[src/rtl/mem_port_arbiter.sv]
// mem_port_arbiter
// Shares one 32-bit memory port between the CPU datapath (port 0) and a
// secondary master (port 1). One access is granted at a time. Ties go to the
// port that was not served last. The granted request is latched, and the
// memory strobe is held for LAT cycles. Read data is returned with a one-cycle
// DONE pulse. Every output comes straight from a register.

module mem_port_arbiter #(
    parameter int LAT = 2                       // strobe length in cycles, 1..15
) (
    input  logic        CLK,
    input  logic        RST,                    // asynchronous, active-low
    input  logic        REQ0,
    input  logic        REQ1,
    input  logic        WE0,
    input  logic        WE1,
    input  logic [25:0] ADDR0,
    input  logic [25:0] ADDR1,
    input  logic [31:0] WDATA0,
    input  logic [31:0] WDATA1,
    output logic        GNT0,
    output logic        GNT1,
    output logic        DONE0,
    output logic        DONE1,
    output logic [31:0] RDATA,
    output logic        MEM_READ,
    output logic        MEM_WRITE,
    output logic [25:0] MEM_ADDR,
    output logic [31:0] MEM_WDATA,
    input  logic [31:0] MEM_RDATA
);

    typedef enum logic [1:0] {
        IDLE = 2'd0,
        BUSY = 2'd1,
        DONE = 2'd2
    } state_t;

    // The count starts at LAT-1 so that the strobe spans exactly LAT cycles.
    // With LAT=1 the count is already zero in the first BUSY cycle.
    localparam logic [3:0] CNT_LOAD = 4'(LAT - 1);

    state_t      state_reg, state_next;
    logic [3:0]  cnt_reg, cnt_next;
    logic        last_reg, last_next;       // port served most recently
    logic [1:0]  gnt_reg, gnt_next;
    logic [1:0]  done_reg, done_next;
    logic        mem_read_reg, mem_read_next;
    logic        mem_write_reg, mem_write_next;
    logic [25:0] mem_addr_reg, mem_addr_next;
    logic [31:0] mem_wdata_reg, mem_wdata_next;
    logic [31:0] rdata_reg, rdata_next;

    logic [1:0]  req_vec;
    logic [1:0]  win_vec;                   // one-hot winner, zero if no request
    logic        sel;                       // index of the winning port
    logic        sel_we;
    logic [25:0] sel_addr;
    logic [31:0] sel_wdata;

    assign req_vec = {REQ1, REQ0};

    // A port wins when it is the only requester. It also wins a tie if it
    // was not the port served last time.
    genvar gi;
    generate
        for (gi = 0; gi < 2; gi++) begin : g_win
            assign win_vec[gi] = req_vec[gi] &
                                 (~req_vec[1 - gi] | (last_reg != 1'(gi)));
        end
    endgenerate

    assign sel       = win_vec[1];
    assign sel_we    = sel ? WE1    : WE0;
    assign sel_addr  = sel ? ADDR1  : ADDR0;
    assign sel_wdata = sel ? WDATA1 : WDATA0;

    // Next-state and next-output logic. Every register keeps its value
    // unless the current state changes it.
    always_comb begin
        state_next     = state_reg;
        cnt_next       = cnt_reg;
        last_next      = last_reg;
        gnt_next       = gnt_reg;
        done_next      = done_reg;
        mem_read_next  = mem_read_reg;
        mem_write_next = mem_write_reg;
        mem_addr_next  = mem_addr_reg;
        mem_wdata_next = mem_wdata_reg;
        rdata_next     = rdata_reg;

        case (state_reg)
            IDLE: begin
                if (|req_vec) begin
                    gnt_next       = win_vec;
                    last_next      = sel;
                    mem_addr_next  = sel_addr;
                    mem_wdata_next = sel_wdata;
                    mem_read_next  = ~sel_we;
                    mem_write_next = sel_we;
                    cnt_next       = CNT_LOAD;
                    state_next     = BUSY;
                end
            end

            BUSY: begin
                if (cnt_reg != 4'd0) begin
                    cnt_next = cnt_reg - 4'd1;
                end else begin
                    // MEM_RDATA is valid in the final strobe cycle.
                    if (mem_read_reg) begin
                        rdata_next = MEM_RDATA;
                    end
                    mem_read_next  = 1'b0;
                    mem_write_next = 1'b0;
                    done_next      = gnt_reg;
                    state_next     = DONE;
                end
            end

            DONE: begin
                // No arbitration happens here. The requester drops REQ
                // during this cycle.
                done_next  = 2'b00;
                gnt_next   = 2'b00;
                state_next = IDLE;
            end

            default: begin
                state_next = IDLE;
            end
        endcase
    end

    // State and output registers. Reset aborts any access in flight at once.
    always_ff @(posedge CLK or negedge RST) begin
        if (!RST) begin
            state_reg     <= IDLE;
            cnt_reg       <= 4'd0;
            last_reg      <= 1'b1;
            gnt_reg       <= 2'b00;
            done_reg      <= 2'b00;
            mem_read_reg  <= 1'b0;
            mem_write_reg <= 1'b0;
            mem_addr_reg  <= 26'd0;
            mem_wdata_reg <= 32'd0;
            rdata_reg     <= 32'd0;
        end else begin
            state_reg     <= state_next;
            cnt_reg       <= cnt_next;
            last_reg      <= last_next;
            gnt_reg       <= gnt_next;
            done_reg      <= done_next;
            mem_read_reg  <= mem_read_next;
            mem_write_reg <= mem_write_next;
            mem_addr_reg  <= mem_addr_next;
            mem_wdata_reg <= mem_wdata_next;
            rdata_reg     <= rdata_next;
        end
    end

    assign GNT0      = gnt_reg[0];
    assign GNT1      = gnt_reg[1];
    assign DONE0     = done_reg[0];
    assign DONE1     = done_reg[1];
    assign MEM_READ  = mem_read_reg;
    assign MEM_WRITE = mem_write_reg;
    assign MEM_ADDR  = mem_addr_reg;
    assign MEM_WDATA = mem_wdata_reg;
    assign RDATA     = rdata_reg;

endmodule
[config.mk]
export PLATFORM = asap7
export DESIGN_NAME = mem_port_arbiter
export DESIGN_NICKNAME = d
export VERILOG_FILES = /design/src/rtl/mem_port_arbiter.sv
export SDC_FILE = /design/constraint.sdc
export NUM_CORES = 1
export LEC_CHECK = 0
export BUFFER_PORTS_ARGS = -buffer_cell BUFx4_ASAP7_75t_R
export CORE_MARGIN = 0.75
export CORE_UTILIZATION = 52
export CORNER = BC
export CTS_BUF_LIST = BUFx4_ASAP7_75t_R BUFx8_ASAP7_75t_R
export CTS_CLUSTER_SIZE = 12
export DETAILED_ROUTE_END_ITERATION = 8
export PLACE_DENSITY = 0.91
export SYNTH_ARGS = -nofsm -noshare
export SYNTH_HDL_FRONTEND = slang
export SYNTH_SLANG_ARGS = --single-unit
[constraint.sdc]
# times in ps, capacitances in fF
create_clock -name CLK -period 200 [get_ports CLK]
set_input_delay 30 -clock CLK [delete_from_list [all_inputs] [get_ports CLK]]
set_output_delay 30 -clock CLK [all_outputs]
set_load 1 [all_outputs]
==> flow_summary.ini, run 1 <==
[cts]
clk_root_buffer_cell = BUFx4
cts_tree = built
postCtsHoldBufs = 33
ctsResizeCount = 0
cts_setup_buffers = 0
numCtsBuffers = 9
path_clk_slew_ps = 24
insertion_delay_ps = 51
htree_levels = 3
clock_sinks = 103
clockBufferDepth = 2

[timing]
rsz0062_at_grt = no
setup_viol = 0
fin_ws_ps = 9.236
finalMaxSlewViolations = 0
hold_viol_final = 0
setup_tns_ps = 0
skew_ps = 4.633
fin_crit_ps = 190.8
slew_headroom_pct = 63.22
worst_pin_slew_ps = 117.7
maxClockFrequency_ghz = 5.242
period_share_pct = 95.38

[logic_synthesis]
synth.cell_area_sq_um = 85.22
syn_avg_cell_area_sq_um = 0.1596
yosysTopAreaCell = DFFASRHQNx1
yosys-top-cells-area = DFFASRHQNx1 46%, AO211x2 16%, OA21x2 11%, OA211x2 8.5%, INVx1 5.1%
synth_flop_cell = DFFASRHQNx1
synth.top_cell.area_share_pct = 45.82
postSynth.asyncResetShare_pct = 100.0
ys_warn_count = 1
synth_cells = 534
synth_seq_cells = 103
ys_seq_area_share_pct = 45.82
ys_types = 25

[critical_path]
path_max_fanout = 40
crit_path_start_kind = flop
required_ps = 237
reg2regPathDepth = 5
crit_type = flop to flop
cp.arrival_ps = 228
regToRegSetupSlack_ps = 9
r2r-end = RDATA[3]
r2r_start = cnt_reg[2]
crit_path_end_kind = flop

[pwr]
leakagePower_nw = 59.82
vdd_drop_max_v = 0.009844
power.total_mw = 4.754
power_density_nw_per_um2 = 39650

[die]
core_area_sq_um = 161.7
row_count = 47
chipHeight_microns = 14.30
ios = 250
start_util_pct = 52.70
dieArea_sq_um = 204.5
die_w_microns = 14.30

[placement]
place_congestion = 0.5936
hpwl_mm = 1.531
dp_cells = 955
dpl_worst_slack_ps = 17.70
io_buffers = 249

[final_layout]
stdcell_count = 1005
syn2layout_area_growth_pct = 40.70
final_net_count = 1060
utilization_pct = 74.14
fillerInstances = 715
diodes = 0
layout-drive-gt1-share_pct = 60.15

[route]
avgRoutedWirePerCell_microns = 2.039
antenna_left = 0
dr.pass1.iters = 4
drc_errors = 0
routed_wl_mm = 2.049
drt_iter0_markers = 168
via_count = 6666
detail_route.vias_per_cell = 6.633

[global_route]
grt_pass1_wl_mm = 3.224
grt_start_max_net_pins = 48
grt_pass1_vias = 6448
track_usage_pct = 12.21
overflow = 0

[job]
maxCapViolCount = 0

[worst_hold_path]
hold_start = WE0
hold_end = MEM_READ
hold_class = primary input to flop
holdPathStages = 3

[status]
status = finished, final reports clean
-- routing by layer --
metal / routed length [microns] / GRT usage (%)
M2: 638 / 24.41
M7: 0 / 0
M5: 140 / 5.900
M6: 0 / 0
M3: 990 / 24.45
M4: 280 / 5.299
-- synth_stat cells (3+ instances only) --
master       count
OAI21x1          7
BUFx2           31
INVx2            3
AO21x1           5
DFFASRHQNx1    103
BUFx3            8
OA21x2          96
AO211x2         58
BUFx12f          4
NAND2x1         37
INVx1           99
OA211x2         62
BUFx6f           6
-- through the flow --
step / area (sq um) / hold WS [ps]
finish: 119.9 / 2.582
global route: 119.9 / 1.419
CTS: 119.8 / 1.130
detailed placement: 115.6 / 39.39
global placement: 115.6 / 38.80
floorplan: 89.68 / 4.208
-- placed cells by master, fill, tap and decap left out, types with 2 or more instances in the layout --
| master | instances |
|---|---|
| OA21x2 | 96 |
| OR4x1 | 2 |
| INVx3 | 2 |
| TIEHIx1 | 103 |
| OAI21x1 | 7 |
| BUFx3 | 17 |
| INVx5 | 4 |
| AO21x1 | 5 |
| BUFx6f | 8 |
| DFFASRHQNx1 | 103 |
| OAI22x1 | 2 |
| BUFx2 | 34 |
| AO211x2 | 58 |
| INVx2 | 3 |
| BUFx4 | 258 |
| INVx1 | 99 |
| OA211x2 | 62 |
| NAND2x1 | 37 |
-- worst max path at each step --
stage	endpoint	cells past startpoint	slack, ps	startpoint
global route	MEM_ADDR[22]	5	3	state_reg[0]
floorplan	RDATA[10]	6	22	cnt_reg[2]
detailed placement	MEM_WDATA[30]	5	18	state_reg[0]
CTS	MEM_WDATA[30]	5	13	state_reg[0]
finish	RDATA[3]	5	9	cnt_reg[2]
global placement	MEM_ADDR[11]	5	20	state_reg[0]
-- power breakdown --
group / internal [mW] / switching, mW / leakage [nW] / total [mW]
clock network: 0.136 / 0.285 / 1.20 / 0.421
logic: 1.60 / 1.13 / 46.2 / 2.73
registers: 1.40 / 0.204 / 12.4 / 1.60
total: 3.14 / 1.62 / 59.8 / 4.75
-- critical path: stages, from the launching register on --
cell and delay (ps):
DFFASRHQNx1 54, NAND3x2 10, OR5x2 43, BUFx6f 26
NAND2x1 16, OA21x2 18
-- area by class of cell --
type | instances | area (sq um) | share of cell area [%]
Sequential cell | 103 | 39.05 | 32.56
Multi-Input combinational cell | 279 | 36.77 | 30.67
Timing Repair Buffer | 308 | 30.55 | 25.47
Inverter | 102 | 4.505 | 3.757
Tie cell | 103 | 4.505 | 3.757
Tap cell | 94 | 2.741 | 2.286
Clock buffer | 9 | 0.9185 | 0.7661
Clock inverter | 7 | 0.8748 | 0.7296
-- kinds of logic (layout without fill, tap and decap cells) --
logic type / Yosys count / after routing / share of synthesized area [%]
AO/OA/AOI/OAI: 232 / 232 / 37.96
buffers and inverters: 151 / 426 / 11.02
flip-flops: 103 / 103 / 45.82
other: 1 / 103 / 0.05133
AND/OR/NAND/NOR: 47 / 47 / 5.150
Power figures use the tool's default switching activity.
==> run 2: changes to the inputs <==
CORE_ASPECT_RATIO = 1.4   (was not set)
GPL_TIMING_DRIVEN = 0   (was not set)
==> flow_summary.ini, run 2 (synthesized netlist as in run 1, its figures left out) <==
[timing]
rsz0062_at_grt = no
setup_tns_ps = 0
hold_viol_final = 10
setup_viol = 0
maxClockFrequency_ghz = 5.099
skew_ps = 5.458
worst_pin_slew_ps = 291.1
fin_crit_ps = 196.1
period_share_pct = 98.06
finalMaxSlewViolations = 0
fin_ws_ps = 3.873
timing.hold.ws_ps = -7.103
slew_headroom_pct = 9.021

[die]
row_count = 55
start_util_pct = 53.14
die_w_microns = 12.32
chipHeight_microns = 16.65
ios = 250
core_area_sq_um = 160.4
dieArea_sq_um = 205.1

[critical_path]
reg2regPathDepth = 6
crit_slowest_cell = DFFASRHQNx1
worst-path-buf-inv = 2
crit_type = flop to flop
required_ps = 236
crit_family = flip-flops
crit_path_end_kind = flop
regToRegSetupSlack_ps = 4
path_max_fanout = 10
crit_path_start_kind = flop
r2r-end = RDATA[12]
r2r_start = cnt_reg[1]
worstPathCellList = NAND3x2 -> OR5x1 -> BUFx6f -> BUFx12f -> NAND2x1 -> OA21x2
cp.arrival_ps = 232
critical-path-max-stage-delay_ps = 65

[route]
routed_wl_mm = 2.050
dr.pass1.iters = 4
drt-m2-wl_microns = 618
drt_iter0_markers = 181
detail_route.vias_per_cell = 6.370
avgRoutedWirePerCell_microns = 1.960
route.m3.wl_mm = 1.015
via_count = 6663
wl_m4_microns = 248
drc_errors = 0
antenna_left = 0

[final_layout]
stdcell_count = 1046
final_net_count = 1085
diodes = 0
syn2layout_area_growth_pct = 44.18
final_cell_mix = 257 x BUFx4, 103 x DFFASRHQNx1, 103 x TIEHIx1
layout-drive-gt1-share_pct = 61.00
layout_commonest_cell = BUFx4

[global_route]
grt_start_max_net_pins = 104
track_usage_pct = 12.32
grt_pass1_wl_mm = 3.239
grt_pass1_vias = 6618
overflow = 0

[pwr]
power_density_nw_per_um2 = 39470
leakagePower_nw = 62.60
vdd_drop_max_v = 0.01673

[status]
violations = hold timing
status = finished, violations left

[cts]
insertion_delay_ps = 51
ctsResizeCount = 0
path_clk_slew_ps = 25
htree_levels = 3
clock_sinks = 103
clk_root_buffer_cell = BUFx4
cts_tree = built
numCtsBuffers = 9
clockBufferDepth = 2

[placement]
dp_cells = 994
dpl_worst_slack_ps = 9.353
hpwl_mm = 1.642
place_congestion = 0.6140
io_buffers = 248

[worst_hold_path]
hold_class = primary input to async pin

[job]
maxCapViolCount = 0
## run 2: changes by cell type in the layout (fill, tap and decap cells not counted), sizes merged
cell | previous run | this run
BUF | 317 | 342
CKINVDC | 1 | 2
INV | 108 | 107
## run 2: what timing repair did
| item | 4_1_cts | 5_1_grt |
|---|---|---|
| setup endpoints to repair | 0 | 27 |
| hold endpoints to repair | 32 | 2 |
| hold buffers | 32 | 2 |
| setup buffers | 0 | 2 |
## run 2: power breakdown
group	switching [mW]	internal, mW	total [mW]	leakage (nW)
clock	0.283	0.136	0.418	1.19
sequential	0.199	1.40	1.60	12.4
combinational	1.15	1.68	2.83	49.0
total	1.63	3.22	4.85	62.6
## run 2: metal layers
layer	GRT usage (%)	up-vias	share of wire (%)
M1	-	2510	-
M2	23.45	3494	30
M3	25.71	501	50
M4	5.104	158	12
M5	6.282	0	8.2
M6	0	0	0
M7	0	-	0
## run 2: cell type report
type                            instances  area (sq um)
Clock buffer                            9        0.9185
Timing Repair Buffer                  284         27.96
Fill cell                             760         37.51
Clock inverter                          7         1.094
Tap cell                              110         3.208
Inverter                              102         4.505
Tie cell                              103         4.505
Sequential cell                       103         39.05
Multi-Input combinational cell        279         36.74
Buffer                                 49         4.884
## run 2: per-stage QoR
step,hold WS [ps],power (mW),util (%),instance area [sq um]
6_report,-7.103,4.849,76.61,122.9
5_1_grt,3.014,5.013,76.61,122.9
4_1_cts,1.422,4.845,76.41,122.5
3_5_place_dp,38.57,4.428,73.70,118.2
3_3_place_gp,38.55,4.389,73.70,118.2
2_1_floorplan,4.208,3.444,-,89.68
## run 2: worst max path at each step
stage / endpoint / startpoint / slack [ps] / cells after the start
finish: RDATA[12] / cnt_reg[1] / 4 / 6
global route: RDATA[12] / cnt_reg[2] / 0.6 / 6
CTS: RDATA[12] / state_reg[1] / 4 / 6
detailed placement: MEM_WDATA[12] / REQ0 / 9 / 6
global placement: MEM_WDATA[12] / REQ0 / 11 / 6
floorplan: RDATA[10] / cnt_reg[2] / 22 / 6
==> run 3: changes to the inputs <==
CORE_ASPECT_RATIO = not set   (was 1.4)
==> flow_summary.ini, run 3 (synthesized netlist as in run 1, its figures left out) <==
[status]
status = finished, final reports clean

[critical_path]
worstPathCellList = NAND3x2 -> OR5x1 -> BUFx6f -> BUFx12f -> NAND2x1 -> OA21x2
worst-path-buf-inv = 2
crit_slowest_cell = DFFASRHQNx1
critical-path-max-stage-delay_ps = 64
crit_path_start_kind = flop
crit_family = flip-flops
path_max_fanout = 10
cp.arrival_ps = 234
required_ps = 237
crit_path_end_kind = flop
crit_type = flop to flop

[route]
dr.pass1.iters = 4
wl_m4_microns = 254
via_count = 6731
drt_iter0_markers = 186
drc_errors = 0
routed_wl_mm = 2.076
drt-m2-wl_microns = 671
avgRoutedWirePerCell_microns = 2.019
route.m3.wl_mm = 1.004
detail_route.vias_per_cell = 6.548
antenna_left = 0

[timing]
slew_headroom_pct = 26.35
setup_viol = 0
period_share_pct = 98.47
skew_ps = 4.197
setup_tns_ps = 0
hold_viol_final = 0
finalMaxSlewViolations = 0
maxClockFrequency_ghz = 5.078
worst_pin_slew_ps = 235.7
fin_crit_ps = 196.9
rsz0062_at_grt = no

[final_layout]
layout_commonest_cell = BUFx4
diodes = 0
final_net_count = 1083
final_cell_mix = 257 x BUFx4, 103 x DFFASRHQNx1, 103 x TIEHIx1
syn2layout_area_growth_pct = 43.83
layout-drive-gt1-share_pct = 60.92
fillerInstances = 715

[cts]
clockBufferDepth = 2
path_clk_slew_ps = 24
clock_sinks = 103
cts_tree = built
ctsResizeCount = 0
htree_levels = 3
clk_root_buffer_cell = BUFx4
insertion_delay_ps = 51
numCtsBuffers = 9

[worst_hold_path]
hold_class = primary input to async pin

[die]
start_util_pct = 52.70
chipHeight_microns = 14.30
row_count = 47
ios = 250
die_w_microns = 14.30
dieArea_sq_um = 204.5
core_area_sq_um = 161.7

[pwr]
power_frac_clock_pct = 9.0
power.internal_mw = 3.228
seqPwrFrac_pct = 32.8
power.total_mw = 4.888
switching_share_pct = 33.96
leakagePower_nw = 62.64
power_density_nw_per_um2 = 39880
vdd_drop_max_v = 0.01268
p_sw_mw = 1.660
power_frac_comb_pct = 58.3

[global_route]
track_usage_pct = 12.28
grt_start_max_net_pins = 104
overflow = 0
grt_pass1_vias = 6587
grt_pass1_wl_mm = 3.219

[placement]
io_buffers = 248
hpwl_mm = 1.633
place_congestion = 0.5872

[job]
maxCapViolCount = 0
[run 3: cell count changes in the layout (fill, tap and decap cells not counted)]
cell and change:
BUFx2 -2, CKINVDCx5p33 +1, INVx5 +2, INVx2 -1, INVx3 -2
[run 3: repair_timing]
item / in CTS / in global routing
setup endpoints to repair: 0 / 1
hold buffers: 32 / 0
setup buffers: 0 / 2
hold endpoints to repair: 32 / 0
[run 3: final timing paths]
path / startpoint / end / slack (ps) / cells past startpoint
setup / recovery: cnt_reg[1] / RDATA[16] / 3 / 6
hold / removal: RST / RDATA[3] / 0.4 / 1
setup reg to reg: cnt_reg[1] / RDATA[16] / 3 / 6
hold reg to reg: gnt_reg[1] / gnt_reg[1] / 39 / 1
max in group asynchronous: RST / last_reg / 91 / 1
min in group CLK: WE0 / MEM_READ / 3 / 3
[run 3: stage by stage]
stage	area [sq um]	cells	hold slack, ps	util, %	worst slack, ps
after CTS	122.4	1026	1.415	75.69	5.052
after global routing	122.6	1028	0.4801	75.79	0.7606
after global placement	117.7	978	38.62	72.80	11.49
after floorplan	89.68	636	4.208	-	22.13
after detailed placement	117.7	978	39.39	72.80	9.315
final	122.6	1028	0.4216	75.79	3.062
[run 3: cell type report]
type	instances	area (sq um)	area share (%)
Sequential cell	103	39.05	31.85
Multi-Input combinational cell	279	36.74	29.98
Timing Repair Buffer	282	27.82	22.70
Buffer	49	4.884	3.985
Inverter	102	4.505	3.676
Tie cell	103	4.505	3.676
Tap cell	94	2.741	2.236
Clock inverter	7	1.414	1.154
Clock buffer	9	0.9185	0.7494
[run 3: worst register-to-register path: stages, from the launching register on]
cell and delay, ps:
DFFASRHQNx1 64, NAND3x2 11, OR5x1 39, BUFx6f 22, BUFx12f 18, NAND2x1 12
OA21x2 18
[run 3: power groups by stage]
stage	Clock [mW]	Sequential (mW)	Combinational, mW
after detailed placement	0	1.63	2.81
after CTS	0.443	1.60	2.84
final	0.438	1.60	2.85
after global routing	0.463	1.62	2.96
after global placement	0	1.62	2.78
after floorplan	0	1.60	1.84
[run 3: layer usage]
metal	up-vias	share of wire (%)	global-route usage (%)
M5	0	7.0	6.161
M3	535	48	24.32
M7	-	0	0
M4	143	12	5.011
M1	2506	-	-
M2	3547	32	24.99
M6	0	0	0
